===== config.mk =====
export PLATFORM = asap7
export DESIGN_NAME = pc_incr
export DESIGN_NICKNAME = d
export VERILOG_FILES = /design/src/rtl/pc_incr.sv
export SDC_FILE = /design/constraint.sdc
export NUM_CORES = 1
export LEC_CHECK = 0
export ABC_AREA = 1
export BUFFER_PORTS_ARGS = -buffer_cell BUFx2_ASAP7_75t_R
export CORE_MARGIN = 1.5
export CORE_UTILIZATION = 55
export CORNER = BC
export DETAILED_ROUTE_END_ITERATION = 16
export GPL_ROUTABILITY_DRIVEN = 0
export PLACE_DENSITY = 0.9
export SYNTH_ARGS = -nofsm -noshare
export SYNTH_HDL_FRONTEND = slang
export SYNTH_SLANG_ARGS = --single-unit

===== constraint.sdc =====
# times in ps, capacitances in fF
create_clock -name clk -period 530 [get_ports clk]
set_input_delay 53 -clock clk [delete_from_list [all_inputs] [get_ports clk]]
set_output_delay 53 -clock clk [all_outputs]
set_load 2 [all_outputs]

===== src/rtl/pc_incr.sv =====
// pc_incr: program-counter offset unit.
// next_pc = curr_pc +/- diff (modulo 2^WIDTH) through one shared
// carry-lookahead adder; wrap flags unsigned overflow on add and borrow on
// subtract. pc_q/wrap_q are one-cycle registered copies of next_pc/wrap.
// The adder is organised as 4-bit lookahead groups whose generate/propagate
// terms feed a second-level lookahead unit, so WIDTH must be a multiple of 4.
// No handshake: inputs are sampled continuously, and registered outputs
// capture on every rising clk edge.
module pc_incr #(
  parameter int WIDTH = 16
) (
  input  logic             clk,
  input  logic             reset,
  input  logic [WIDTH-1:0] curr_pc,
  input  logic             decr,
  input  logic [WIDTH-1:0] diff,
  output logic [WIDTH-1:0] next_pc,
  output logic             wrap,
  output logic [WIDTH-1:0] pc_q,
  output logic             wrap_q
);

  localparam int NG = WIDTH / 4;

  logic [WIDTH-1:0] b_op;       // diff, inverted when subtracting
  logic [WIDTH-1:0] g_bit;      // bit generate
  logic [WIDTH-1:0] p_bit;      // bit propagate
  logic [WIDTH-1:0] carry_bit;  // carry into each bit
  logic [NG-1:0]    grp_g;      // group generate
  logic [NG-1:0]    grp_p;      // group propagate
  logic [NG:0]      grp_c;      // carry into each group, grp_c[NG] = carry-out
  logic [WIDTH-1:0] pc_d;
  logic             wrap_d;

  // Operand conditioning: subtraction is curr_pc + ~diff + 1, the +1 being
  // the adder carry-in (decr).
  always_comb begin
    b_op  = diff ^ {WIDTH{decr}};
    g_bit = curr_pc & b_op;
    p_bit = curr_pc ^ b_op;
  end

  // First level: per-group generate/propagate as flat sum-of-products.
  always_comb begin
    logic prod;
    grp_g = '0;
    grp_p = '0;
    prod  = 1'b0;
    for (int g = 0; g < NG; g++) begin
      grp_p[g] = p_bit[4*g] & p_bit[4*g+1] & p_bit[4*g+2] & p_bit[4*g+3];
      for (int j = 0; j < 4; j++) begin
        prod = g_bit[4*g+j];
        for (int k = j + 1; k < 4; k++) begin
          prod = prod & p_bit[4*g+k];
        end
        grp_g[g] = grp_g[g] | prod;
      end
    end
  end

  // Second level: every group carry computed directly from group G/P and
  // the carry-in, so no carry ripples between groups.
  always_comb begin
    logic prod;
    grp_c    = '0;
    grp_c[0] = decr;
    prod     = 1'b0;
    for (int i = 1; i <= NG; i++) begin
      prod = decr;
      for (int k = 0; k < i; k++) begin
        prod = prod & grp_p[k];
      end
      grp_c[i] = prod;
      for (int j = 0; j < i; j++) begin
        prod = grp_g[j];
        for (int k = j + 1; k < i; k++) begin
          prod = prod & grp_p[k];
        end
        grp_c[i] = grp_c[i] | prod;
      end
    end
  end

  // Within each group: bit carries looked ahead from the group carry-in.
  always_comb begin
    logic prod;
    carry_bit = '0;
    prod      = 1'b0;
    for (int g = 0; g < NG; g++) begin
      for (int i = 0; i < 4; i++) begin
        prod = grp_c[g];
        for (int k = 0; k < i; k++) begin
          prod = prod & p_bit[4*g+k];
        end
        carry_bit[4*g+i] = prod;
        for (int j = 0; j < i; j++) begin
          prod = g_bit[4*g+j];
          for (int k = j + 1; k < i; k++) begin
            prod = prod & p_bit[4*g+k];
          end
          carry_bit[4*g+i] = carry_bit[4*g+i] | prod;
        end
      end
    end
  end

  // Sum and wrap: on subtract a missing carry-out means a borrow occurred.
  always_comb begin
    next_pc = p_bit ^ carry_bit;
    wrap    = grp_c[NG] ^ decr;
    pc_d    = next_pc;
    wrap_d  = wrap;
  end

  // Registered copies; synchronous reset overrides the capture of that edge.
  always_ff @(posedge clk) begin
    if (reset) begin
      pc_q   <= '0;
      wrap_q <= 1'b0;
    end else begin
      pc_q   <= pc_d;
      wrap_q <= wrap_d;
    end
  end

endmodule


# Word-level counts from Yosys, hierarchy flattened
# Index checks and enable logic that the tools add are counted.
dict set report totals {
  regBits 17
  input_bits 35
  out_inout_bits 34
}
dict set report classes {
  bitwise 109
}
# op count
set ops {}
lappend ops {{$and A1 B1 Y1} 58}
lappend ops {{$xor A16 B16 Y16} 3}
lappend ops {{$or A1 B1 Y1} 46}
lappend ops {{$and A16 B16 Y16} 1}
lappend ops {{$xor A1 B1 Y1} 1}

# Logic depth before layout (Yosys ltp)
# Gate-level depths: netlist (run 1).
dict set report logic_depth {
  ltp_word 20
  mapped_depth 14
}

# Worst setup path before layout (run 1)
# Ideal clock, no wire load.
dict set report synth_timing {
  kind {input-to-output}
  start {in decr}
  end {out next_pc[10]}
  arrival_ps 268.0
  path_slack_ps 209.0
  path_stages 11
  n_path_buf 1
  path_cell_list {BUFx12f > XOR2x2 > XOR2x2 > NAND2x1 > NOR2x1 > INVx1 > OAI21x1 > INVx1 > FAx1 > FAx1 > FAx1}
}
dict set report synth_between {
  elab_chain_len 16
  word_cells_on_any_way 38
  cone_classes {38 x bitwise}
}
# item line
set synth_rtl {}
lappend synth_rtl {{start: declaration} 15} ;# input logic decr,
lappend synth_rtl {{$xor A16 B16 Y16} 38} ;# b_op = diff ^ {WIDTH{decr}};
lappend synth_rtl {{$and A16 B16 Y16 / $xor A16 B16 Y16 (equally long branches)} {39, 40}}
lappend synth_rtl {{$and A1 B1 Y1 (3 in series)} 54} ;# prod = prod & p_bit[4*g+k];
lappend synth_rtl {{$or A1 B1 Y1 (3 in series)} 56} ;# grp_g[g] = grp_g[g] | prod;
lappend synth_rtl {{$and A1 B1 Y1} 77} ;# prod = prod & grp_p[k];
lappend synth_rtl {{$or A1 B1 Y1 (2 in series)} 79} ;# grp_c[i] = grp_c[i] | prod;
lappend synth_rtl {{$and A1 B1 Y1 (2 in series)} 93} ;# prod = prod & p_bit[4*g+k];
lappend synth_rtl {{$or A1 B1 Y1 (2 in series)} 101} ;# carry_bit[4*g+i] = carry_bit[4*g+i] | prod;
lappend synth_rtl {{$xor A16 B16 Y16 *} 109} ;# next_pc = p_bit ^ carry_bit;
lappend synth_rtl {{end: declaration} 17} ;# output logic [WIDTH-1:0] next_pc,
# Every way passes the cells marked *; elsewhere a longest branch is shown, timed or not.

# Worst setup path after layout (run 1)
dict set report layout_timing {
  start {in decr}
  end {out next_pc[11]}
}
dict set report layout_between {
  elab_chain_len 18
  word_cells_on_any_way 42
  cone_classes {42 x bitwise}
}
# item line
set layout_rtl {}
lappend layout_rtl {{$xor A16 B16 Y16} 38}
lappend layout_rtl {{$and A16 B16 Y16 / $xor A16 B16 Y16 (equally long branches)} {39, 40}}
lappend layout_rtl {{$and A1 B1 Y1 (3 in series)} 54}
lappend layout_rtl {{$or A1 B1 Y1 (3 in series)} 56}
lappend layout_rtl {{$and A1 B1 Y1} 77}
lappend layout_rtl {{$or A1 B1 Y1 (2 in series)} 79}
lappend layout_rtl {{$and A1 B1 Y1 (3 in series)} 93}
lappend layout_rtl {{$or A1 B1 Y1 (3 in series)} 101}
lappend layout_rtl {{$xor A16 B16 Y16 *} 109}
# Marks and branches as above.

==> flow_metrics.tcl, run 1 <==
set metrics [dict create \
    outcome "complete, no violations" \
    grt_pass1_vias 1606 \
    rsz0062_at_grt "no" \
    slew_headroom 0.7387 \
    htreeDepth 1 \
    yosys.area.top_type "DFFHQNx1" \
    vias 1632 \
    cts_tree "done" \
    ys_types 25 \
    start_util 0.5761 \
    crit_chain "BUFx2, XOR2x2, XOR2x2, NAND2x1, NOR2x1, INVx1, OAI21x1, INVx1, FAx1, FAx1, FAx1, XOR2x2, BUFx2" \
    synth_top_area_frac 0.2138 \
    portBuffers 68 \
    clockBufferDepth 2 \
    cp_slowest_cell "XOR2x2" \
    min_path_type "in -> reg" \
    viasPerCell 5.248 \
    area_growth_pct 26.42 \
    fp.dieW_um 9.492 \
    synth_compound_area_frac 0.1113 \
    cts_buffers 3 \
    rows 23 \
    drt_iter0_markers 20 \
    m2_length_um 140 \
    ys_ff_latch 17 \
    synth_fp_nets 243 \
    wl_m3_um 219 \
    required_ps 477 \
    antenna-diode-count 0 \
    setup-tns-final_ps 0 \
    cts-root-buf "BUFx2" \
    wl_per_cell_um 1.379 \
    cts.sinks 17 \
    crit_path_max_incr_delay_ps 41 \
    layout-drive-gt1-share 0.4604 \
    synth_area_leaders "DFFHQNx1 (21%), XOR2x2 (13%), INVx1 (9.2%)" \
    cap_viol_max_count 0 \
    hold_path_depth 2 \
    final-max-slew-violation-count 0 \
    powerDensity_nw_per_um2 7932 \
    pin_count 69 \
    postCtsSetupBuffers 0 \
    cp.arrival_ps 328 \
    clk_pin_slew_ps 25 \
    die-area_um2 90.10 \
    hpwl_um 398.5 \
    path_max_fanout 20 \
    hold_viol_final 0 \
    fin_crit_ps 380.5 \
    synthAdderAreaFrac 0.09371 \
    critical_path_class "in -> out" \
    worstHoldStart "reset" \
    routed_wl_um 429 \
    end_kind "output port" \
    route.m4.wl_um 44 \
    worst_slew_pin_slew_ps 83.61 \
    netlist_area_um2 23.18 \
    yosysSeqAreaShare 0.2138 \
    syn_inst 198 \
    cts_resized 0 \
    synth_simple_gate_area_frac 0.2535 \
    yosys.area_share.xor_xnor 0.2050 \
    synth_area_per_cell_um2 0.1171 \
    yosysWarningCount 1 \
    p_leak_nw 19.10 \
    fillers 237 \
    grt_max_degree 21 \
    start_kind "input pin" \
    grt_first_pass_wirelength_um 690 \
    ant_nets 0 \
    overflow 0 \
    drt_first_pass_iters 2 \
    core_um2 40.24 \
    fin_crit_sh 0.7180 \
    setup_viol_count_final 0 \
    nets 311 \
    grt_util_all_layers 0.06043 \
    cts_hold_buf 0 \
    power.total_mw 0.2325 \
    ir_drop_v 0.002371 \
    final_core_util 0.7283 \
    worstSetupStartpoint "decr" \
    synth_comb_area_leader "simple AND/OR/NAND/NOR gates" \
    max_freq_mhz 2628 \
    remaining_drc_errors 0 \
    die_height_um 9.492 \
]
## cell families (layout without fill, tap and decap cells)
group,after synthesis,after routing
buf+inv,55,122
simple gates,65,65
flops,17,17
compound gates,21,21
fa+ha+maj,11,11
xor+xnor,29,29
## synthesized netlist by cell type, drive strengths merged
library cell and number:
AND2 21, AND3 1, AO21 1, AO22 1, AOI21 7, AOI22 3
BUF 5, DFFHQN 17, FA 10, INV 50, MAJ 1, NAND2 21
NAND3 1, NOR2 19, OA22 1, OAI21 7, OAI22 1, OR2 2
XNOR2 3, XOR2 26
## layer usage
metal,part of all wire,track usage
M7,0,0
M6,0,0
M5,0.058,0.02742
M4,0.10,0.01825
M3,0.51,0.1326
M2,0.33,0.1137
## state kept, by name, summed over array words and instances, names as in the netlist
register,flops
pc_q,16
wrap_q,1
## through the flow
step | instances | setup slack, ps | instance area, um^2 | hold WS [ps]
finish | 311 | 149.5 | 29.31 | 28.45
detailed placement | 307 | 145.4 | 28.85 | 68.07
CTS | 311 | 145.3 | 29.31 | 29.39
global placement | 307 | 151.2 | 28.85 | 68.02
floorplan | 198 | 209.0 | 23.18 | 64.55
global route | 311 | 136.7 | 29.31 | 29.49
## cell usage in the layout, fill, tap and decap left out, drive strengths merged
cell,instances
NAND2,21
NAND3,1
XNOR2,3
NOR2,19
AND3,1
OAI22,1
AO21,1
XOR2,26
DFFHQN,17
OA22,1
AOI21,7
AO22,1
FA,10
AOI22,3
INV,50
AND2,21
MAJ,1
OAI21,7
OR2,2
BUF,72
## final cells by class
| class | count | area [um^2] | area share |
|---|---|---|---|
| clock buffers | 4 | 0.4520 | 0.01542 |
| inverters | 50 | 2.216 | 0.07562 |
| well taps | 46 | 1.341 | 0.04577 |
| flip-flops and latches | 17 | 4.957 | 0.1692 |
| multi-input cells | 126 | 15.38 | 0.5249 |
| repair buffers | 68 | 4.957 | 0.1692 |
## power by group
| part | internal (mW) | switching, mW |
|---|---|---|
| Combinational | 0.0641 | 0.0681 |
| Clock | 0.0204 | 0.0162 |
| Sequential | 0.0613 | 0.00237 |
| Total | 0.146 | 0.0866 |
## critical path: cells and delay by family
| kind | cells | cell delay, ps |
|---|---|---|
| and+or+nand+nor | 2 | 18 |
| buffers and inverters | 4 | 75 |
| AOI/OAI and AO/OA | 1 | 13 |
| adders and majority gates | 3 | 68 |
| xor gates and xnor gates | 3 | 98 |
## final timing paths
path	end	slack, ps
setup / recovery	next_pc[11]	149
hold / removal	wrap_q	28
(Power assumes the default switching activity.)
==> run 2, diff against run 1 <==
--- a/config.mk
+++ b/config.mk
@@ -8,11 +8,11 @@
 export ABC_AREA = 1
 export BUFFER_PORTS_ARGS = -buffer_cell BUFx2_ASAP7_75t_R
 export CORE_MARGIN = 1.5
-export CORE_UTILIZATION = 55
+export CORE_UTILIZATION = 51
 export CORNER = BC
 export DETAILED_ROUTE_END_ITERATION = 16
 export GPL_ROUTABILITY_DRIVEN = 0
-export PLACE_DENSITY = 0.9
+export PLACE_DENSITY = 0.84
 export SYNTH_ARGS = -nofsm -noshare
 export SYNTH_HDL_FRONTEND = slang
 export SYNTH_SLANG_ARGS = --single-unit
==> constraint.sdc (replaced) <==
# times in ps, capacitances in fF
create_clock -name clk -period 365 [get_ports clk]
set_input_delay 36.5 -clock clk [delete_from_list [all_inputs] [get_ports clk]]
set_output_delay 36.5 -clock clk [all_outputs]
set_load 2 [all_outputs]
==> run 2 against run 1 <==
Total power is 45% higher; combinational power is 45% higher; cell area is 0.50% higher; clock power is 43% higher; critical endpoint unchanged; largest power group unchanged; highest routed layer unchanged.
==> flow_metrics.tcl, run 2 (synthesis gave the netlist of run 1 again) <==
set metrics [dict create \
    outcome "complete, no violations" \
    rsz0062_at_grt "no" \
    fin_crit_ps 329.9 \
    start_util 0.5343 \
    fillers 252 \
    start_kind "input pin" \
    vias 1602 \
    rows 24 \
    grt_max_degree 13 \
    ant_nets 0 \
    setup-tns-final_ps 0 \
    max_freq_mhz 3031 \
    cts_hold_buf 0 \
    cts.sinks 17 \
    grt_first_pass_wirelength_um 727 \
    p_leak_nw 19.17 \
    grt_pass1_vias 1664 \
    clk_pin_slew_ps 23 \
    crit_chain "BUFx2, XOR2x2, XOR2x2, NAND2x1, NOR2x1, INVx1, OAI21x1, INVx1, FAx1, FAx1, FAx1, XOR2x2, BUFx2" \
    htreeDepth 1 \
    setup_viol_count_final 0 \
    crit_path_max_incr_delay_ps 36 \
    area_growth_pct 27.05 \
    routed_wl_um 425 \
    postCtsSetupBuffers 0 \
    powerDensity_nw_per_um2 11440 \
    portBuffers 68 \
    antenna-diode-count 0 \
    pin_count 69 \
    end_kind "output port" \
    clockBufferDepth 2 \
    die-area_um2 94.91 \
    top_regs "pc_q x16, wrap_q x1" \
    crit_family "XOR/XNOR gates" \
    nets 312 \
    worst_slew_pin_slew_ps 57.08 \
    cts-root-buf "BUFx2" \
    largest-register "pc_q" \
    final_common_cell "BUFx2" \
    fin_hold_ws_ps 13.97 \
    ir_drop_v 0.002695 \
    fp.dieW_um 9.742 \
    route.m4.wl_um 41 \
    path_max_fanout 11 \
    wl_per_cell_um 1.354 \
    cts_buffers 3 \
    viasPerCell 5.102 \
    core_um2 43.39 \
    cp.buffers_inverters 4 \
    grt_util_all_layers 0.05726 \
    critical_path_class "in -> out" \
    fin_crit_sh 0.9039 \
    m2_length_um 154 \
    largest_reg_flops 16 \
    drt_iter0_markers 11 \
    layout_common_cells "BUFx2 (71), INVx1 (49), AND2x2 (21)" \
    overflow 0 \
    cp_slowest_cell "XOR2x2" \
    drt_first_pass_iters 2 \
    cap_viol_max_count 0 \
    hpwl_um 404.8 \
    die_height_um 9.742 \
    required_ps 329 \
    cts_tree "done" \
    layout-drive-gt1-share 0.4624 \
    remaining_drc_errors 0 \
    final-max-slew-violation-count 0 \
    slew_headroom 0.8216 \
    wl_m3_um 198 \
    cts_resized 0 \
    cp.arrival_ps 293 \
    hold_viol_final 0 \
    min_path_type "in -> reg" \
]
run 2: cell count changes in the layout (fill, tap and decap cells not counted):
cell	delta
BUFx3	+1
run 2: metal layers:
layer | up-vias | share of wire | GRT usage
M7 | - | 0 | 0
M6 | 0 | 0 | 0
M5 | 0 | 0.073 | 0.03080
M4 | 35 | 0.096 | 0.02054
M3 | 89 | 0.47 | 0.1121
M2 | 805 | 0.36 | 0.1152
M1 | 673 | - | -
run 2: layout make-up:
type	count	area, um^2	area share
flip-flops and latches	17	4.957	0.1683
well taps	48	1.400	0.04752
repair buffers	69	5.045	0.1713
clock buffers	4	0.4520	0.01535
multi-input cells	126	15.38	0.5223
inverters	50	2.216	0.07525
run 2: power by group:
part           internal [mW]  leakage, nW  switching [mW]  total, mW
clock network         0.0296        0.359          0.0228     0.0524
registers             0.0891         2.71         0.00330     0.0924
logic                 0.0932         16.1          0.0991      0.192
total                  0.212         19.2           0.125      0.337
run 2: through the flow:
step / area (um^2) / util / setup slack, ps / total power, mW / instances
final: 29.45 / 0.6788 / 35.08 / 0.3370 / 314
after global routing: 29.45 / 0.6788 / 22.79 / 0.3507 / 314
after CTS: 29.45 / 0.6788 / 33.82 / 0.3409 / 314
after detailed placement: 29.00 / 0.6683 / 33.82 / 0.2901 / 310
after global placement: 29.00 / 0.6683 / 35.95 / 0.2886 / 310
after floorplan: 23.18 / - / 76.96 / 0.2337 / 198
run 2: path summary, 6_finish.rpt:
| check | from | cells past startpoint | to |
|---|---|---|---|
| setup / recovery | decr | 13 | next_pc[11] |
| hold / removal | reset | 2 | wrap_q |
==> run 3, diff against run 2 <==
--- a/config.mk
+++ b/config.mk
@@ -8,11 +8,11 @@
 export ABC_AREA = 1
 export BUFFER_PORTS_ARGS = -buffer_cell BUFx2_ASAP7_75t_R
 export CORE_MARGIN = 1.5
-export CORE_UTILIZATION = 51
+export CORE_UTILIZATION = 40
 export CORNER = BC
 export DETAILED_ROUTE_END_ITERATION = 16
 export GPL_ROUTABILITY_DRIVEN = 0
-export PLACE_DENSITY = 0.84
+export PLACE_DENSITY = 0.68
 export SYNTH_ARGS = -nofsm -noshare
 export SYNTH_HDL_FRONTEND = slang
 export SYNTH_SLANG_ARGS = --single-unit
==> run 3 against run 2 <==
Clock-buffer cell count unchanged; via count decreased by 1.4%; worst setup slack got worse by 0.14 ps; critical endpoint is now next_pc[10]; non-clock buffer count unchanged; combinational power about the same; hold slack got worse by 0.47 ps; cell area increased by 0.59%; final cell count increased by 1.9%; clock power about the same.
==> flow_metrics.tcl, run 3 (synthesis gave the netlist of run 1 again) <==
set metrics [dict create \
    max_freq_mhz 3030 \
    grt_pass1_vias 1613 \
    routed_wl_um 435 \
    pin_count 69 \
    cts_tree "done" \
    clk_pin_slew_ps 23 \
    required_ps 329 \
    p_leak_nw 19.17 \
    critical_path_class "in -> out" \
    cts_buffers 3 \
    outcome "complete, no violations" \
    top_regs "pc_q x16, wrap_q x1" \
    setup-tns-final_ps 0 \
    remaining_drc_errors 0 \
    clockBufferDepth 2 \
    power.switching_mw 0.1254 \
    cts-root-buf "BUFx2" \
    antenna-diode-count 0 \
    nets 312 \
    grt_util_all_layers 0.04915 \
    slew_headroom 0.8231 \
    fin_crit_ps 330.1 \
    start_kind "input pin" \
    area_growth_pct 27.80 \
    viasPerCell 4.934 \
    rows 27 \
    final-max-slew-violation-count 0 \
    largest_reg_flops 16 \
    setup_viol_count_final 0 \
    final_common_cell "BUFx2" \
    htreeDepth 1 \
    postCtsSetupBuffers 0 \
    ant_nets 0 \
    min_path_type "in -> reg" \
    grt_first_pass_wirelength_um 719 \
    cts.sinks 17 \
    grt_max_degree 13 \
    cp.arrival_ps 294 \
    p_seq_frac 0.274 \
    hpwl_um 411.7 \
    portBuffers 68 \
    pwr-share-comb 0.570 \
    path_max_fanout 11 \
    p_int_mw 0.2118 \
    overflow 0 \
    hold_viol_final 0 \
    powerDensity_nw_per_um2 11380 \
    rsz0062_at_grt "no" \
    largest-register "pc_q" \
    start_util 0.4206 \
    die_height_um 10.61 \
    swShare 0.3719 \
    drt_iter0_markers 19 \
    layout_common_cells "BUFx2 (71), INVx1 (49), AND2x2 (21)" \
    fin_crit_sh 0.9043 \
    worst_slew_pin_slew_ps 56.62 \
    layout-drive-gt1-share 0.4624 \
    end_kind "output port" \
    die-area_um2 112.6 \
    core_um2 55.11 \
    worstSetupStartpoint "decr" \
    drt_first_pass_iters 2 \
    worstHoldStart "reset" \
    fp.dieW_um 10.61 \
    final_core_util 0.5376 \
    cts_hold_buf 0 \
    wl_per_cell_um 1.359 \
    pwr-share-clk 0.156 \
    cap_viol_max_count 0 \
    ir_drop_v 0.002486 \
    vias 1579 \
    cts_resized 0 \
]
==> run 3: cell counts in the layout (fill, tap and decap cells not counted) <==
Identical to the previous run, type by type.
==> run 3: worst paths after layout <==
check	endpoint	slack, ps	cells past startpoint
hold / removal	wrap_q	13	2
setup / recovery	next_pc[10]	35	12
==> run 3: power by group through the flow <==
| stage | Combinational, mW | Clock, mW | Sequential, mW |
|---|---|---|---|
| floorplan | 0.139 | 0 | 0.0949 |
| global placement | 0.195 | 0 | 0.0952 |
| detailed placement | 0.195 | 0 | 0.0953 |
| CTS | 0.195 | 0.0532 | 0.0925 |
| global route | 0.202 | 0.0549 | 0.0929 |
| finish | 0.192 | 0.0525 | 0.0924 |
==> run 3: layout make-up <==
class | instances | area (um^2)
Fill cell | 330 | 25.49
Multi-Input combinational cell | 126 | 15.38
Timing Repair Buffer | 69 | 5.045
Sequential cell | 17 | 4.957
Inverter | 50 | 2.216
Tap cell | 54 | 1.575
Clock buffer | 4 | 0.4520
==> run 3: through the flow <==
step | setup slack, ps | cells | hold WS (ps) | power [mW] | area, um^2
3_3_place_gp | 35.90 | 316 | 51.83 | 0.2898 | 29.17
6_report | 34.93 | 320 | 13.49 | 0.3373 | 29.63
2_1_floorplan | 76.96 | 198 | 48.05 | 0.2337 | 23.18
4_1_cts | 33.18 | 320 | 13.02 | 0.3410 | 29.63
3_5_place_dp | 33.26 | 316 | 51.66 | 0.2904 | 29.17
5_1_grt | 21.01 | 320 | 12.82 | 0.3501 | 29.63
==> run 3: routing by layer <==
metal | wire [um] | vias to the layer above | track usage
M6 | 0 | 0 | 0
M3 | 208 | 91 | 0.1006
M1 | - | 673 | -
M4 | 45 | 38 | 0.02056
M5 | 25 | 0 | 0.02200
M7 | 0 | - | 0
M2 | 156 | 777 | 0.09594
==> run 3: critical path, cell delays in order <==
cell and delay, ps:
BUFx2 26, XOR2x2 37, XOR2x1 20, NAND2x1 10, NOR2x1 12, INVx1 9, OAI21x1 10, INVx1 12
FAx1 18, FAx1 26, FAx1 48, BUFx2 24
